--- src/rtl/m00_exit_ar_burst_splitter_if.sv ---
// Read-side bus bundle between the AXI4 slave port and the AXI3 master port of the m00 exit stage.
// Latency: none, wires only.
// Backpressure: carries arvalid/arready and rvalid/rready on both sides unchanged.
interface m00_exit_ar_burst_splitter_if #(
    parameter int ADDR_W = 33,
    parameter int ID_W   = 3,
    parameter int DATA_W = 256
);
    logic [ADDR_W-1:0] s_axi_araddr;
    logic [ID_W-1:0]   s_axi_arid;
    logic [7:0]        s_axi_arlen;
    logic              s_axi_arvalid;
    logic              s_axi_arready;

    logic [ADDR_W-1:0] m_axi_araddr;
    logic [3:0]        m_axi_arlen;
    logic              m_axi_arvalid;
    logic              m_axi_arready;

    logic [DATA_W-1:0] m_axi_rdata;
    logic [1:0]        m_axi_rresp;
    logic              m_axi_rlast;
    logic              m_axi_rvalid;
    logic              m_axi_rready;

    logic [DATA_W-1:0] s_axi_rdata;
    logic [ID_W-1:0]   s_axi_rid;
    logic [1:0]        s_axi_rresp;
    logic              s_axi_rlast;
    logic              s_axi_rvalid;
    logic              s_axi_rready;

    // Splitter side.
    modport slave (
        input  s_axi_araddr, s_axi_arid, s_axi_arlen, s_axi_arvalid,
        output s_axi_arready,
        output m_axi_araddr, m_axi_arlen, m_axi_arvalid,
        input  m_axi_arready,
        input  m_axi_rdata, m_axi_rresp, m_axi_rlast, m_axi_rvalid,
        output m_axi_rready,
        output s_axi_rdata, s_axi_rid, s_axi_rresp, s_axi_rlast, s_axi_rvalid,
        input  s_axi_rready
    );

    // Environment side: AXI4 master plus AXI3 slave.
    modport master (
        output s_axi_araddr, s_axi_arid, s_axi_arlen, s_axi_arvalid,
        input  s_axi_arready,
        input  m_axi_araddr, m_axi_arlen, m_axi_arvalid,
        output m_axi_arready,
        output m_axi_rdata, m_axi_rresp, m_axi_rlast, m_axi_rvalid,
        input  m_axi_rready,
        input  s_axi_rdata, s_axi_rid, s_axi_rresp, s_axi_rlast, s_axi_rvalid,
        output s_axi_rready
    );
endinterface

--- src/rtl/m00_exit_ar_burst_splitter.sv ---
// Splits AXI4 INCR read bursts (up to 256 beats) into AXI3 sub-bursts of <=16 beats, restores RID/RLAST on return.
// Latency: first sub-burst AR one cycle after AXI4 AR acceptance; R path is combinational.
// Backpressure: AR issue stalls while MAX_OUTST sub-bursts are outstanding; R stalls (rready=0) while none are.
module m00_exit_ar_burst_splitter #(
    parameter int ADDR_W    = 33,
    parameter int ID_W      = 3,
    parameter int DATA_W    = 256,
    parameter int MAX_OUTST = 8
) (
    input  logic aclk,
    input  logic aresetn,
    m00_exit_ar_burst_splitter_if.slave bus
);
    localparam int PTR_W = $clog2(MAX_OUTST);

    typedef enum logic {IDLE = 1'b0, ISSUE = 1'b1} state_t;

    state_t            state;
    state_t            state_nxt;
    logic [ADDR_W-1:0] addr;
    logic [ID_W-1:0]   id;
    logic [8:0]        rem;
    logic              arready;
    logic              arvalid;
    logic [3:0]        sub_len;
    logic [4:0]        beats;
    logic [ADDR_W-1:0] step;
    logic              sub_last;
    logic              s_ar_hs;
    logic              m_ar_hs;

    logic [ID_W-1:0]   fifo_id   [MAX_OUTST];
    logic              fifo_last [MAX_OUTST];
    logic [PTR_W-1:0]  wr_ptr;
    logic [PTR_W-1:0]  rd_ptr;
    logic [PTR_W:0]    count;
    logic              full;
    logic              empty;
    logic              push;
    logic              pop;
    logic              m_rready;

    assign s_ar_hs  = bus.s_axi_arvalid & arready;
    assign m_ar_hs  = arvalid & bus.m_axi_arready;
    assign sub_last = (rem <= 9'd16);
    assign beats    = {1'b0, sub_len} + 5'd1;
    assign step     = {{(ADDR_W-10){1'b0}}, beats, 5'b0};

    // State register.
    always_ff @(posedge aclk or negedge aresetn) begin
        if (!aresetn) state <= IDLE;
        else          state <= state_nxt;
    end

    // Next state: accept one AXI4 AR, then stay in ISSUE until its final sub-burst handshakes.
    always_comb begin
        state_nxt = state;
        case (state)
            IDLE:    if (s_ar_hs) state_nxt = ISSUE;
            ISSUE:   if (m_ar_hs && sub_last) state_nxt = IDLE;
            default: state_nxt = IDLE;
        endcase
    end

    // Outputs: present the current sub-burst only when the tracking FIFO can take it.
    // A presented AR cannot lose its slot, because the FIFO only fills through its own handshake.
    always_comb begin
        arvalid = 1'b0;
        sub_len = 4'd0;
        if (state == ISSUE) begin
            arvalid = !full;
            sub_len = sub_last ? (rem[3:0] - 4'd1) : 4'd15;
        end
    end

    // Burst context: capture on acceptance, advance address/remaining beats per issued sub-burst.
    always_ff @(posedge aclk or negedge aresetn) begin
        if (!aresetn) begin
            addr    <= '0;
            id      <= '0;
            rem     <= '0;
            arready <= 1'b0;
        end else begin
            arready <= (state_nxt == IDLE);
            if (s_ar_hs) begin
                addr <= bus.s_axi_araddr;
                id   <= bus.s_axi_arid;
                rem  <= {1'b0, bus.s_axi_arlen} + 9'd1;
            end else if (m_ar_hs) begin
                addr <= addr + step;
                rem  <= rem - {4'b0, beats};
            end
        end
    end

    assign push     = m_ar_hs;
    assign m_rready = bus.s_axi_rready & !empty;
    assign pop      = bus.m_axi_rvalid & m_rready & bus.m_axi_rlast;
    assign full     = (count == (PTR_W+1)'(MAX_OUTST));
    assign empty    = (count == '0);

    // Outstanding sub-burst storage; entries are only read while valid, so no reset is needed.
    always_ff @(posedge aclk) begin
        if (push) begin
            fifo_id[wr_ptr]   <= id;
            fifo_last[wr_ptr] <= sub_last;
        end
    end

    // FIFO pointers and occupancy; simultaneous push and pop leave the count unchanged.
    always_ff @(posedge aclk or negedge aresetn) begin
        if (!aresetn) begin
            wr_ptr <= '0;
            rd_ptr <= '0;
            count  <= '0;
        end else begin
            if (push) wr_ptr <= wr_ptr + PTR_W'(1);
            if (pop)  rd_ptr <= rd_ptr + PTR_W'(1);
            case ({push, pop})
                2'b10:   count <= count + (PTR_W+1)'(1);
                2'b01:   count <= count - (PTR_W+1)'(1);
                default: count <= count;
            endcase
        end
    end

    assign bus.s_axi_arready = arready;
    assign bus.m_axi_araddr  = addr;
    assign bus.m_axi_arlen   = sub_len;
    assign bus.m_axi_arvalid = arvalid;

    assign bus.m_axi_rready  = m_rready;
    assign bus.s_axi_rvalid  = bus.m_axi_rvalid & !empty;
    assign bus.s_axi_rdata   = bus.m_axi_rdata;
    assign bus.s_axi_rresp   = bus.m_axi_rresp;
    assign bus.s_axi_rid     = fifo_id[rd_ptr];
    assign bus.s_axi_rlast   = bus.m_axi_rlast & fifo_last[rd_ptr];
endmodule

--- src/flat_wrapper.sv ---
// flat-port wrapper written by rule: the top's interface ports become plain ports
module m00_exit_ar_burst_splitter_flat 
#(
    parameter int ADDR_W    = 33,
    parameter int ID_W      = 3,
    parameter int DATA_W    = 256,
    parameter int MAX_OUTST = 8
)
  (aclk, aresetn, bus_s_axi_araddr, bus_s_axi_arid, bus_s_axi_arlen, bus_s_axi_arvalid, bus_s_axi_arready, bus_m_axi_araddr, bus_m_axi_arlen, bus_m_axi_arvalid, bus_m_axi_arready, bus_m_axi_rdata, bus_m_axi_rresp, bus_m_axi_rlast, bus_m_axi_rvalid, bus_m_axi_rready, bus_s_axi_rdata, bus_s_axi_rid, bus_s_axi_rresp, bus_s_axi_rlast, bus_s_axi_rvalid, bus_s_axi_rready);
  m00_exit_ar_burst_splitter_if #(.ADDR_W(ADDR_W), .ID_W(ID_W), .DATA_W(DATA_W)) bus_i ();
  input  logic aclk;
  input  logic aresetn;
  input wire logic [$bits(bus_i.s_axi_araddr)-1:0] bus_s_axi_araddr;
  input wire logic [$bits(bus_i.s_axi_arid)-1:0] bus_s_axi_arid;
  input wire logic [$bits(bus_i.s_axi_arlen)-1:0] bus_s_axi_arlen;
  input wire logic [$bits(bus_i.s_axi_arvalid)-1:0] bus_s_axi_arvalid;
  output wire logic [$bits(bus_i.s_axi_arready)-1:0] bus_s_axi_arready;
  output wire logic [$bits(bus_i.m_axi_araddr)-1:0] bus_m_axi_araddr;
  output wire logic [$bits(bus_i.m_axi_arlen)-1:0] bus_m_axi_arlen;
  output wire logic [$bits(bus_i.m_axi_arvalid)-1:0] bus_m_axi_arvalid;
  input wire logic [$bits(bus_i.m_axi_arready)-1:0] bus_m_axi_arready;
  input wire logic [$bits(bus_i.m_axi_rdata)-1:0] bus_m_axi_rdata;
  input wire logic [$bits(bus_i.m_axi_rresp)-1:0] bus_m_axi_rresp;
  input wire logic [$bits(bus_i.m_axi_rlast)-1:0] bus_m_axi_rlast;
  input wire logic [$bits(bus_i.m_axi_rvalid)-1:0] bus_m_axi_rvalid;
  output wire logic [$bits(bus_i.m_axi_rready)-1:0] bus_m_axi_rready;
  output wire logic [$bits(bus_i.s_axi_rdata)-1:0] bus_s_axi_rdata;
  output wire logic [$bits(bus_i.s_axi_rid)-1:0] bus_s_axi_rid;
  output wire logic [$bits(bus_i.s_axi_rresp)-1:0] bus_s_axi_rresp;
  output wire logic [$bits(bus_i.s_axi_rlast)-1:0] bus_s_axi_rlast;
  output wire logic [$bits(bus_i.s_axi_rvalid)-1:0] bus_s_axi_rvalid;
  input wire logic [$bits(bus_i.s_axi_rready)-1:0] bus_s_axi_rready;
  assign bus_i.s_axi_araddr = bus_s_axi_araddr;
  assign bus_i.s_axi_arid = bus_s_axi_arid;
  assign bus_i.s_axi_arlen = bus_s_axi_arlen;
  assign bus_i.s_axi_arvalid = bus_s_axi_arvalid;
  assign bus_s_axi_arready = bus_i.s_axi_arready;
  assign bus_m_axi_araddr = bus_i.m_axi_araddr;
  assign bus_m_axi_arlen = bus_i.m_axi_arlen;
  assign bus_m_axi_arvalid = bus_i.m_axi_arvalid;
  assign bus_i.m_axi_arready = bus_m_axi_arready;
  assign bus_i.m_axi_rdata = bus_m_axi_rdata;
  assign bus_i.m_axi_rresp = bus_m_axi_rresp;
  assign bus_i.m_axi_rlast = bus_m_axi_rlast;
  assign bus_i.m_axi_rvalid = bus_m_axi_rvalid;
  assign bus_m_axi_rready = bus_i.m_axi_rready;
  assign bus_s_axi_rdata = bus_i.s_axi_rdata;
  assign bus_s_axi_rid = bus_i.s_axi_rid;
  assign bus_s_axi_rresp = bus_i.s_axi_rresp;
  assign bus_s_axi_rlast = bus_i.s_axi_rlast;
  assign bus_s_axi_rvalid = bus_i.s_axi_rvalid;
  assign bus_i.s_axi_rready = bus_s_axi_rready;
  m00_exit_ar_burst_splitter #(.ADDR_W(ADDR_W), .ID_W(ID_W), .DATA_W(DATA_W), .MAX_OUTST(MAX_OUTST)) u_core (.aclk(aclk), .aresetn(aresetn), .bus(bus_i));
endmodule
--- config.mk ---
export PLATFORM = asap7
export DESIGN_NAME = m00_exit_ar_burst_splitter_flat
export DESIGN_NICKNAME = d
export VERILOG_FILES = /design/src/rtl/m00_exit_ar_burst_splitter_if.sv /design/src/rtl/m00_exit_ar_burst_splitter.sv /design/src/flat_wrapper.sv
export SDC_FILE = /design/constraint.sdc
export NUM_CORES = 1
export LEC_CHECK = 0
export BUFFER_PORTS_ARGS = -buffer_cell BUFx3_ASAP7_75t_R
export CAP_MARGIN = 20
export CORE_AREA = 1 1 19.9 20.1
export CORNER = BC
export CTS_CLUSTER_SIZE = 24
export DETAILED_ROUTE_END_ITERATION = 12
export DIE_AREA = 0 0 20.9 21.1
export SLEW_MARGIN = 25
export SYNTH_ARGS = -nofsm -noshare
export SYNTH_HDL_FRONTEND = slang
export SYNTH_SLANG_ARGS = --single-unit
--- constraint.sdc ---
# times in ps, capacitances in fF
create_clock -name aclk -period 397 [get_ports aclk]
set_input_delay 0 -clock aclk [delete_from_list [all_inputs] [get_ports aclk]]
set_output_delay 0 -clock aclk [all_outputs]
set_load 0.5 [all_outputs]
# Word-level counts from Yosys, hierarchy flattened
# Memories as Yosys holds them, arrays and structs flattened.
# Index checks and enable logic that the tools add are counted.
dict set report totals {
  reg_bits 57
  ram_bits 32
  in_bits 309
  output_inout_bits 303
  elab_cells 51
  mem_count 2
}
dict set report classes {
  n_addsub 9
  order_cmp 1
  n_eq_ne 3
  muxes 13
  bitwise_logic 9
  n_reduce_logical 6
}
# name words word_bits read_ports rd_clocked_by_memory_dff write_ports line_no
set mem_list {}
lappend mem_list {u_core.fifo_id 8 3 1 0 1 m00_exit_ar_burst_splitter.sv:32} ;# logic [ID_W-1:0] fifo_id [MAX_OUTST];
lappend mem_list {u_core.fifo_last 8 1 1 0 1 m00_exit_ar_burst_splitter.sv:33} ;# logic fifo_last [MAX_OUTST];
# op n
set ops {}
lappend ops {{two-way mux 33 bit} 2}
lappend ops {{adder 33 x 10 -> 33 bit} 1}
lappend ops {{two-way mux 9 bit} 2}
lappend ops {{adder 8 x 1 -> 9 bit, second input constant} 1}
lappend ops {{<= comparator 9 x 5 -> 1 bit, second input constant} 1}
lappend ops {{subtractor 9 x 5 -> 9 bit} 1}
lappend ops {{two-way mux 4 bit} 2}
lappend ops {{one-hot mux 4 bit (2 select lines)} 1}
lappend ops {{subtractor 4 x 1 -> 4 bit, second input constant} 2}
lappend ops {{bitwise AND 1 bit} 7}
lappend ops {{adder 3 x 1 -> 3 bit, second input constant} 2}
lappend ops {{adder 4 x 1 -> 5 bit, second input constant} 1}
lappend ops {{two-way mux 1 bit} 5}
lappend ops {{adder 4 x 1 -> 4 bit, second input constant} 1}
lappend ops {{== test 4 bit, second input constant} 1}
lappend ops {{zero test 4 bit} 1}
lappend ops {{nonzero test 2 bit} 2}
lappend ops {{== test 2 x 1 -> 1 bit, second input constant} 1}
lappend ops {{== test 2 bit, second input constant} 1}
lappend ops {{zero test 1 bit} 2}
lappend ops {{inverter 1 bit} 2}
lappend ops {{one-hot mux 1 bit (2 select lines)} 1}
lappend ops {{logical AND 1 bit} 1}

# Longest topological paths before layout
# Gate-level depths: netlist (run 1).
dict set report depth {
  ltp_word 8
  mapped_depth 15
  ltp_nobuf 12
}

# Worst setup path after synthesis (run 1)
# OpenSTA, ideal clock, no wires.
dict set report synth_path {
  path_kind {register to register}
  start {register u_core.rem[1]}
  end {register u_core.addr[30] (netlist: u_core.bus.m_axi_araddr[30])}
  setup_ps 4.9
  arrival_ps 373.6
  t_required_ps 392.1
  setup_slack_ps 18.4
  path_stages_with_launch 16
  n_path_buf 4
  synth_period_minus_slack_ps 378.6
  cell_sequence {DFFASRHQNx1 > BUFx2 > AND4x1 > OA21x2 > BUFx2 > AND3x1 > FAx1 > FAx1 > INVx1 > OA21x2 > OR3x1 > AND3x1 > BUFx2 > BUFx2 > OR3x4 > AO31x2}
}
dict set report synth_between {
  elab_chain_cells 7
  elab_cells_between_ends 8
  cone_classes {3 x add/sub; 1 x order compare; 4 x mux}
}
# item line_no
set synth_lines {}
lappend synth_lines {{start: declaration} m00_exit_ar_burst_splitter.sv:22} ;# logic [8:0] rem;
lappend synth_lines {{start signal: assignment} m00_exit_ar_burst_splitter.sv:88} ;# rem <= {1'b0, bus.s_axi_arlen} + 9'd1;
lappend synth_lines {{start signal: assignment} m00_exit_ar_burst_splitter.sv:91} ;# rem <= rem - {4'b0, beats};
lappend synth_lines {{<= comparator 9 x 5 -> 1 bit or subtractor 4 x 1 -> 4 bit (tied branches)} {m00_exit_ar_burst_splitter.sv:45, m00_exit_ar_burst_splitter.sv:72}}
lappend synth_lines {{two-way mux 4 bit *} m00_exit_ar_burst_splitter.sv:72} ;# sub_len = sub_last ? (rem[3:0] - 4'd1) : 4'd15;
lappend synth_lines {{two-way mux 4 bit *} m00_exit_ar_burst_splitter.sv:70} ;# if (state == ISSUE) begin
lappend synth_lines {{adder 4 x 1 -> 5 bit *} m00_exit_ar_burst_splitter.sv:46} ;# assign beats = {1'b0, sub_len} + 5'd1;
lappend synth_lines {{adder 33 x 10 -> 33 bit *} m00_exit_ar_burst_splitter.sv:90} ;# addr <= addr + step;
lappend synth_lines {{two-way mux 33 bit *} m00_exit_ar_burst_splitter.sv:89} ;# end else if (m_ar_hs) begin
lappend synth_lines {{two-way mux 33 bit *} m00_exit_ar_burst_splitter.sv:85} ;# if (s_ar_hs) begin
lappend synth_lines {{end signal: assignment} m00_exit_ar_burst_splitter.sv:86} ;# addr <= bus.s_axi_araddr;
lappend synth_lines {{end signal: assignment} m00_exit_ar_burst_splitter.sv:90}
lappend synth_lines {{end: declaration} m00_exit_ar_burst_splitter.sv:20} ;# logic [ADDR_W-1:0] addr;
# Every way passes the cells marked *; elsewhere a longest branch is shown, timed or not. The select of a mux whose other input is x is not followed.
# A chain may end at the register's enable or synchronous reset.

# Worst setup path after layout (run 1)
dict set report layout_path {
  start {register u_core.rem[3]}
  end {register u_core.addr[23] (netlist: u_core.bus.m_axi_araddr[23])}
}
# Same word-level chain as after synthesis.

==> results.sh, run 1 <==
export IMPL_grt_use_m2=0.127
export IMPL_synth_common_cells="BUFx2, INVx1, DFFASRHQNx1, NAND2x1, OA21x2"
export IMPL_endpoint_kind="flop"
export IMPL_cts_buffers=9
export IMPL_place_congestion=0.543
export IMPL_rows=70
export IMPL_grt_pass1_wl_mm=3.43
export IMPL_hpwl_mm=1.66
export IMPL_power_density_nw_per_um2=21300
export IMPL_fin_tns_setup_ps=0
export IMPL_die_w_um=20.9
export IMPL_grt_overflow=0
export IMPL_ys_top_cells_by_area="BUFx2, DFFASRHQNx1, DFFHQNx1, OA21x2, NAND2x1"
export IMPL_grt_pass1_vias=6436
export IMPL_crit_required_ps=446
export IMPL_crit_fanout=34
export IMPL_core_area_um2=356
export IMPL_whs_ps=0.0103
export IMPL_yosysMostFrequentCell="BUFx2"
export IMPL_leakage_uw=0.0586
export IMPL_p_comb_frac=0.540
export IMPL_slowest_delay_ps=54
export IMPL_crit_arrival_ps=425
export IMPL_ctsResizeCount=0
export IMPL_criticalPathCategory="flop to flop"
export IMPL_seqPwrFrac=0.356
export IMPL_h_tree_depth=3
export IMPL_internal_power_uw=1400
export IMPL_instances_no_fill=1030
export IMPL_synth_top_area_cell="BUFx2"
export IMPL_numPlacedInstances=862
export IMPL_max_cap_violations=0
export IMPL_drive_gt1_frac=0.464
export IMPL_ys_flop_type="DFFASRHQNx1"
export IMPL_avgSynthCellArea_um2=0.115
export IMPL_avgViaCountPerCell=6.79
export IMPL_drc=0
export IMPL_hold_class="primary input to output port"
export IMPL_rsz0062_at_grt="no"
export IMPL_clock_sinks=89
export IMPL_max_freq_mhz=2650
export IMPL_crit_chain="AND4x1 -> OA21x2 -> AOI21x1 -> NOR2x1 -> FAx1 -> FAx1 -> INVx1 -> OA21x2 -> OR3x1 -> AND3x1 -> BUFx6f -> OR4x1 -> OA211x2 -> BUFx2"
export IMPL_crit_slowest_cell="DFFASRHQNx1"
export IMPL_final_antenna_net_count=0
export IMPL_clock_latency_ps=50
export IMPL_tritoncts="built"
export IMPL_finalNetCount=1198
export IMPL_synth_seq_cells=89
export IMPL_switching_power_uw=850
export IMPL_root_buffer="BUFx4"
export IMPL_synth_distinct_cells=35
export IMPL_start_util=0.277
export IMPL_min_period_over_period=0.949
export IMPL_groute_usage_overall=0.0603
export IMPL_drv_slew=0
export IMPL_worstMarginPinSlew_ps=210
export IMPL_slew_headroom=0.345
export IMPL_die_area_um2=441
export IMPL_status="complete, no violations"
export IMPL_min_period_ps=377
export IMPL_drtIter0Drc=163
export IMPL_syn2layout_area_growth_pct=7.52
export IMPL_cts_clk_slew_worst_paths_ps=22
export IMPL_die_h_um=21.1
export IMPL_route_vias_total=6996
export IMPL_n_antenna_cell=0
export IMPL_grt_start_max_net_pins=58
export IMPL_grtUsagem4=0.0335
export IMPL_fin_worst_skew_ps=4.75
export IMPL_post_drt_wl_per_cell_um=2.23
export IMPL_grt_m3_usage=0.108
export IMPL_syn_inst=860
export IMPL_firstDrtPassIters=3
export IMPL_finalSetupViolCount=0
export IMPL_wl_mm=2.29
export IMPL_ys_warn_count=1
export IMPL_cts_buffer_depth=2
export IMPL_portBuffers=95
export IMPL_vdd_drop_max_mv=3.90
export IMPL_ys_seq_area_frac=0.314
export IMPL_hold_violations=0
export IMPL_netSwitchingFraction=0.377
export IMPL_ioPinCount=612
export IMPL_post_route_util=0.297
export IMPL_grt_busiest_layer="M2"
export IMPL_yosysTopAreaCellShare=0.223
export IMPL_synth_area_um2=98.5
export IMPL_startpoint_type="flop"
export IMPL_async_flop_share=0.640
export IMPL_clockPowerShare=0.104
-- cell usage in the layout, fill, tap and decap left out, types with 2 or more instances in the layout --
| master | Yosys | layout |
|---|---|---|
| TIEHIx1 | 1 | 57 |
| DFFHQNx1 | 32 | 32 |
| AOI21x1 | 6 | 6 |
| DFFASRHQNx1 | 57 | 57 |
| NOR2x1 | 18 | 18 |
| XNOR2x2 | 19 | 19 |
| FAx1 | 4 | 4 |
| AO32x1 | 6 | 6 |
| AOI211x1 | 4 | 4 |
| OR4x1 | 11 | 11 |
| AO21x1 | 39 | 39 |
| BUFx3 | 0 | 107 |
| INVx3 | 0 | 2 |
| INVx1 | 80 | 80 |
| AND3x1 | 38 | 38 |
| OA21x2 | 45 | 45 |
| AO211x2 | 2 | 2 |
| OR5x1 | 7 | 7 |
| OR2x2 | 16 | 16 |
| BUFx4 | 0 | 9 |
| AND4x1 | 6 | 6 |
| OA211x2 | 24 | 24 |
| AO31x2 | 14 | 14 |
| AND2x2 | 10 | 10 |
| OR3x1 | 37 | 37 |
| BUFx2 | 301 | 151 |
| NAND2x1 | 48 | 48 |
| XOR2x2 | 4 | 4 |
| OAI21x1 | 22 | 22 |
-- state kept, by name (all words and copies together) (netlist names) --
signal,flops
u_core.bus.s_axi_arready,1
u_core.count,4
u_core.id,3
u_core.bus.m_axi_araddr,33
u_core.fifo_id,24
u_core.state,1
u_core.rem,9
u_core.fifo_last,8
u_core.rd_ptr,3
u_core.wr_ptr,3
-- final timing paths --
kind	endpoint	slack (ps)	cells after the start	startpoint
worst min register to register	u_core.fifo_last[3]	46	2	u_core.fifo_last[3]
worst max register to register	u_core.bus.m_axi_araddr[23]	20	14	u_core.rem[3]
worst max-delay path	u_core.bus.m_axi_araddr[23]	20	14	u_core.rem[3]
max in group asynchronous	u_core.rem[2]	346	3	aresetn
worst min-delay path	bus_s_axi_rdata[255]	0.01	0	bus_m_axi_rdata[255]
min in group asynchronous	u_core.bus.m_axi_araddr[21]	4	3	aresetn
-- layout make-up --
| cell class | count | area (µm²) |
|---|---|---|
| multi-input cells | 389 | 42.1 |
| clock buffers | 10 | 1.36 |
| clock inverters | 6 | 0.948 |
| well taps | 140 | 4.08 |
| inverters | 80 | 3.50 |
| tie cells | 57 | 2.49 |
| flip-flops and latches | 89 | 30.9 |
| repair buffers | 259 | 20.5 |
| fillers | 1642 | 250 |
-- worst max-delay path: cells and delay by family, from the launching register on --
family | cells | cell delay (ps)
AND/OR/NAND/NOR | 5 | 116
buffers and inverters | 3 | 50
flip-flops | 1 | 54
AO/OA/AOI/OAI | 4 | 94
adder cells (fa/ha/maj) | 2 | 48
-- repair_timing --
action	CTS	global route
hold buffers	150	1
endpoints found under the hold margin	102	1
endpoints found under the setup margin	0	11
setup buffers	0	1
-- power by group through the flow --
| stage | Sequential (µW) | Clock (µW) | Combinational (µW) |
|---|---|---|---|
| 3_5_place_dp | 816 | 0 | 1130 |
| 2_1_floorplan | 760 | 0 | 991 |
| 5_1_grt | 818 | 247 | 1280 |
| 3_3_place_gp | 815 | 0 | 1120 |
| 6_report | 802 | 235 | 1220 |
| 4_1_cts | 804 | 238 | 1220 |
-- layer usage --
layer / up-vias / share of wire / wire (µm)
M7: - / 0 / 0
M6: 6 / 0.040 / 91
M5: 168 / 0.055 / 127
M4: 394 / 0.12 / 283
M3: 322 / 0.42 / 957
M2: 3557 / 0.36 / 833
M1: 2549 / - / -
-- per-stage QoR --
stage,worst slack (ps),power [µW],area (µm²)
6_report,20.3,2250,106
5_1_grt,6.49,2340,106
4_1_cts,4.11,2270,106
3_5_place_dp,20.1,1940,92.5
3_3_place_gp,21.8,1940,92.5
2_1_floorplan,18.4,1750,101
-- cell families after synthesis --
logic type / after synthesis / share of synthesized area
adders and majority gates: 4 / 0.00829
buffers and inverters: 381 / 0.258
AOI/OAI and AO/OA: 165 / 0.199
and+or+nand+nor: 197 / 0.182
other: 1 / 0.000444
xor gates and xnor gates: 23 / 0.0374
DFF: 89 / 0.314
No activity file was read; power rests on OpenSTA's default activity.
==> run 2, diff against run 1 <==
- CORE_AREA: 1 1 19.9 20.1 -> 1 1 20 20.2
- DIE_AREA: 0 0 20.9 21.1 -> 0 0 21 21.2
- RECOVER_POWER: unset -> 25
- clock period: 397 -> 458 ps (I/O delays scaled with it)
==> run 2 against run 1 <==
Wire length down 0.70%. Global-route usage about the same. Clock skew up 0.75 ps. Cell count down 0.39%. Sequential cell count unchanged.
==> results.sh, run 2 (synthesis gave the netlist of run 1 again) <==
export IMPL_status="complete, no violations"
export IMPL_worstMarginPinSlew_ps=225
export IMPL_die_h_um=21.2
export IMPL_firstDrtPassIters=4
export IMPL_avgViaCountPerCell=6.89
export IMPL_clock_sinks=89
export IMPL_min_period_over_period=0.924
export IMPL_hold_class="primary input to output port"
export IMPL_rows=70
export IMPL_slew_headroom=0.298
export IMPL_die_area_um2=445
export IMPL_wl_mm=2.28
export IMPL_final_antenna_net_count=0
export IMPL_h_tree_depth=3
export IMPL_criticalPathCategory="flop to flop"
export IMPL_post_drt_wl_per_cell_um=2.22
export IMPL_post_place_ws_ps=54.3
export IMPL_portBuffers=95
export IMPL_die_w_um=21
export IMPL_crit_arrival_ps=462
export IMPL_cts_setup_buffers=0
export IMPL_ioPinCount=612
export IMPL_start_util=0.275
export IMPL_finalNetCount=1194
export IMPL_max_cap_violations=0
export IMPL_drc=0
export IMPL_post_route_util=0.294
export IMPL_drv_slew=0
export IMPL_largest_register_ffs=33
export IMPL_rsz0062_at_grt="no"
export IMPL_ctsResizeCount=0
export IMPL_hold_violations=0
export IMPL_groute_usage_overall=0.0603
export IMPL_drive_gt1_frac=0.462
export IMPL_hold_buffers=153
export IMPL_tritoncts="built"
export IMPL_cts_buffer_depth=2
export IMPL_min_period_ps=423
export IMPL_startpoint_type="flop"
export IMPL_drtIter0Drc=155
export IMPL_hpwl_mm=1.63
export IMPL_vdd_drop_max_mv=3.55
export IMPL_power_density_nw_per_um2=18600
export IMPL_root_buffer="BUFx4"
export IMPL_place_congestion=0.528
export IMPL_grt_pass1_vias=6416
export IMPL_grt_overflow=0
export IMPL_grt_pass1_wl_mm=3.40
export IMPL_n_antenna_cell=0
export IMPL_syn2layout_area_growth_pct=6.99
export IMPL_route_vias_total=7070
export IMPL_fin_tns_setup_ps=0
export IMPL_fin_worst_skew_ps=5.50
export IMPL_leakage_uw=0.0581
export IMPL_final_common_cell="BUFx2"
export IMPL_grt_start_max_net_pins=58
export IMPL_finalSetupViolCount=0
export IMPL_max_freq_mhz=2360
export IMPL_mostFrequentLayoutCells="BUFx2, BUFx3, INVx1, DFFASRHQNx1, TIEHIx1"
export IMPL_cts_clk_slew_worst_paths_ps=22
export IMPL_endpoint_kind="flop"
export IMPL_fin_ws_ps=34.7
export IMPL_crit_fanout=12
export IMPL_cts_buffers=9
export IMPL_clock_latency_ps=52
export IMPL_crit_required_ps=497
export IMPL_core_area_um2=358
run 2: changes by cell type in the layout (fill, tap and decap cells not counted), sizes merged:
| cell | change |
|---|---|
| BUF | -3 |
| CKINVDC | -1 |
run 2: worst max-delay path, stage by stage (launching register included):
cell and delay, ps:
DFFASRHQNx1 63, AND4x1 23, OA21x2 31, AOI21x1 21, NOR2x1 17, FAx1 29
FAx1 34, INVx1 19, AO21x1 20, AO211x2 21, AND3x1 38, BUFx3 29
OA21x2 19, AO32x1 17, BUFx2 13, BUFx2 12
run 2: per-stage QoR:
stage	cell area (µm²)	power, µW	hold slack [ps]	cells
2_1_floorplan	101	1520	-16.9	916
3_3_place_gp	92.1	1680	0.0104	857
3_5_place_dp	92.1	1690	0.0104	857
4_1_cts	105	1970	0.0104	1026
5_1_grt	105	2040	0.0122	1026
6_report	105	1960	0.0105	1026
run 2: final cells by class:
cell class / count / area, µm²
fillers: 1682 / 253
inverters: 80 / 3.50
tie cells: 57 / 2.49
well taps: 140 / 4.08
multi-input cells: 389 / 42.1
flip-flops and latches: 89 / 30.9
clock buffers: 11 / 1.43
clock inverters: 5 / 0.729
repair buffers: 255 / 20.1
run 2: power breakdown:
group | switching, µW | total [µW] | internal (µW) | leakage, µW
Sequential | 188 | 715 | 527 | 0.0116
Combinational | 431 | 1040 | 609 | 0.0449
Clock | 118 | 207 | 89.1 | 0.00165
run 2: final timing paths:
| kind | slack (ps) | end | cells past startpoint | from |
|---|---|---|---|---|
| min | 0.01 | bus_s_axi_rdata[138] | 0 | bus_m_axi_rdata[138] |
| min in group asynchronous | 6 | u_core.bus.m_axi_araddr[16] | 3 | aresetn |
| max in group asynchronous | 407 | u_core.count[3] | 3 | aresetn |
| min reg2reg | 46 | u_core.fifo_id[7][1] | 2 | u_core.fifo_id[7][1] |
| max reg2reg | 35 | u_core.bus.m_axi_araddr[15] | 15 | u_core.rem[1] |
| max | 35 | u_core.bus.m_axi_araddr[15] | 15 | u_core.rem[1] |
run 2: routing by layer:
| metal | GRT usage | share of wire | vias to the layer above | wire length, µm |
|---|---|---|---|---|
| M4 | 0.0307 | 0.12 | 411 | 278 |
| M1 | - | - | 2541 | - |
| M5 | 0.0146 | 0.054 | 152 | 123 |
| M6 | 0.0321 | 0.046 | 0 | 104 |
| M2 | 0.128 | 0.36 | 3601 | 819 |
| M7 | 0 | 0 | - | 0 |
| M3 | 0.107 | 0.42 | 365 | 951 |
==> run 3, diff against run 2 <==
- CORE_AREA: 1 1 20 20.2 -> unset
- CORE_MARGIN: unset -> 3
- CORE_UTILIZATION: unset -> 35
- DIE_AREA: 0 0 21 21.2 -> unset
- PLACE_DENSITY: unset -> 0.71
- RECOVER_POWER: 25 -> unset
==> run 3 against run 2 <==
Combinational power about the same. Fmax down 0.19%. First-iteration DRC count down 19%. Count of clock-buffer cells in the layout is the same. Clock skew fell by 1.1 ps. Highest routed layer is now M7. The flow now finishes with violations (negative hold slack). Die area rose by 17%. Critical path type unchanged. Hold slack worse by 9.3 ps. Wire length up 26%. Sequential power about the same. Clock power rose by 18%. Critical path depth is the same. Cell count is 0.97% lower.
==> results.sh, run 3 (synthesis gave the netlist of run 1 again) <==
export IMPL_status="finished with violations"
export IMPL_violations="negative hold slack"
export IMPL_finalSetupViolCount=0
export IMPL_crit_fanout=16
export IMPL_largest_register_ffs=33
export IMPL_max_freq_mhz=2360
export IMPL_final_common_cell="BUFx2"
export IMPL_slew_headroom=0.270
export IMPL_vdd_drop_max_mv=4.51
export IMPL_clock_latency_ps=52
export IMPL_crit_slowest_cell="DFFASRHQNx1"
export IMPL_groute_usage_overall=0.0639
export IMPL_nFillCells=1353
export IMPL_die_area_um2=519
export IMPL_slowest_delay_ps=63
export IMPL_hold_violations=6
export IMPL_cts_setup_buffers=0
export IMPL_critPathBufInv=4
export IMPL_crit_family="compound AO/OA/AOI/OAI gates"
export IMPL_rows=61
export IMPL_hold_class="primary input to asynchronous set/reset pin"
export IMPL_crit_required_ps=496
export IMPL_whs_ps=-9.26
export IMPL_firstDrtPassIters=4
export IMPL_grt_start_max_net_pins=58
export IMPL_hpwl_mm=2.18
export IMPL_drv_slew=0
export IMPL_h_tree_depth=3
export IMPL_final_antenna_net_count=0
export IMPL_syn2layout_area_growth_pct=8.13
export IMPL_post_route_util=0.386
export IMPL_cts_buffers=9
export IMPL_clock_sinks=89
export IMPL_drtIter0Drc=126
export IMPL_core_area_um2=276
export IMPL_fin_tns_setup_ps=0
export IMPL_post_drt_wl_per_cell_um=2.83
export IMPL_grt_pass1_wl_mm=4.04
export IMPL_drc=0
export IMPL_grt_overflow=0
export IMPL_fin_ws_ps=33.9
export IMPL_cts_clk_slew_worst_paths_ps=25
export IMPL_leakage_uw=0.0592
export IMPL_start_util=0.357
export IMPL_max_cap_violations=0
export IMPL_mostFrequentLayoutCells="BUFx2, BUFx3, INVx1, DFFASRHQNx1, TIEHIx1"
export IMPL_crit_arrival_ps=462
export IMPL_rsz0062_at_grt="no"
export IMPL_min_period_over_period=0.926
export IMPL_root_buffer="BUFx4"
export IMPL_ioPinCount=612
export IMPL_post_place_ws_ps=42.5
export IMPL_route_vias_total=7160
export IMPL_startpoint_type="flop"
export IMPL_place_congestion=0.534
export IMPL_n_antenna_cell=0
export IMPL_power_density_nw_per_um2=19000
export IMPL_portBuffers=95
export IMPL_die_w_um=22.8
export IMPL_drive_gt1_frac=0.468
export IMPL_tritoncts="built"
export IMPL_wl_mm=2.88
export IMPL_endpoint_kind="flop"
export IMPL_worstMarginPinSlew_ps=234
export IMPL_cts_buffer_depth=2
export IMPL_min_period_ps=424
export IMPL_fin_worst_skew_ps=4.43
export IMPL_crit_chain="AND4x1 -> OA21x2 -> AOI21x1 -> NOR2x1 -> FAx1 -> FAx1 -> INVx1 -> AO21x1 -> AO211x2 -> AND3x2 -> BUFx3 -> OA21x2 -> AO32x1 -> BUFx2 -> BUFx2"
export IMPL_grt_pass1_vias=6646
export IMPL_die_h_um=22.8
export IMPL_finalNetCount=1202
export IMPL_avgViaCountPerCell=7.05
export IMPL_criticalPathCategory="flop to flop"
## run 3: cell types whose count changed in the layout (fill, tap and decap cells not counted)
cell          change
BUFx2             +5
BUFx3             +2
CKINVDCx8         +2
INVx6             -2
AND3x1            -1
AND3x2            +1
BUFx24            +1
CKINVDCx5p33      +1
INVx3             -1
## run 3: layout make-up
type | instances | area (µm²) | share of cell area
tie cells | 57 | 2.49 | 0.0234
well taps | 122 | 3.56 | 0.0334
clock inverters | 5 | 1.39 | 0.0130
clock buffers | 11 | 1.79 | 0.0168
inverters | 80 | 3.50 | 0.0329
repair buffers | 263 | 20.7 | 0.195
flip-flops and latches | 89 | 30.9 | 0.290
multi-input cells | 389 | 42.1 | 0.395
## run 3: tightest hold or removal path, stage by stage
cell and delay, ps:
BUFx2 10, BUFx3 11, BUFx2 57
## run 3: final timing paths
| path | from | endpoint | slack (ps) | depth (start not counted) |
|---|---|---|---|---|
| max in group asynchronous | aresetn | u_core.bus.m_axi_araddr[29] | 401 | 3 |
| worst min-delay path | aresetn | u_core.rd_ptr[2] | -9 | 3 |
| min in group aclk | bus_m_axi_rdata[72] | bus_s_axi_rdata[72] | 0.01 | 0 |
| worst min register to register | u_core.fifo_id[7][2] | u_core.fifo_id[7][2] | 47 | 2 |
| worst max-delay path | u_core.rem[1] | u_core.bus.m_axi_araddr[18] | 34 | 15 |
| worst max register to register | u_core.rem[1] | u_core.bus.m_axi_araddr[18] | 34 | 15 |
## run 3: per-stage QoR
step | cell area (µm²) | total power, µW | std cells
after floorplan | 101 | 1520 | 916
after global placement | 91.7 | 1690 | 841
after detailed placement | 91.7 | 1700 | 841
after CTS | 106 | 2030 | 1016
after global routing | 107 | 2100 | 1016
final | 107 | 2020 | 1016
## run 3: timing repair
action | CTS | global route
gates resized for setup | 0 | 1
setup endpoints to repair | 0 | 1
hold buffers | 159 | 0
endpoints found under the hold margin | 104 | 0
## run 3: routing by layer
layer | vias up | global-route usage | part of all wire | wire (µm)
M4 | 353 | 0.0560 | 0.19 | 549
M5 | 204 | 0.0434 | 0.14 | 400
M7 | - | 0 | 0.00035 | 1
M3 | 430 | 0.0976 | 0.35 | 1000
M1 | 2557 | - | - | -
M2 | 3602 | 0.105 | 0.27 | 771
M6 | 14 | 0.0354 | 0.052 | 151
## run 3: power by group
group          leakage (µW)  internal (µW)  switching, µW
Sequential           0.0116            527            189
Combinational        0.0454            619            440
Clock               0.00219            118            127
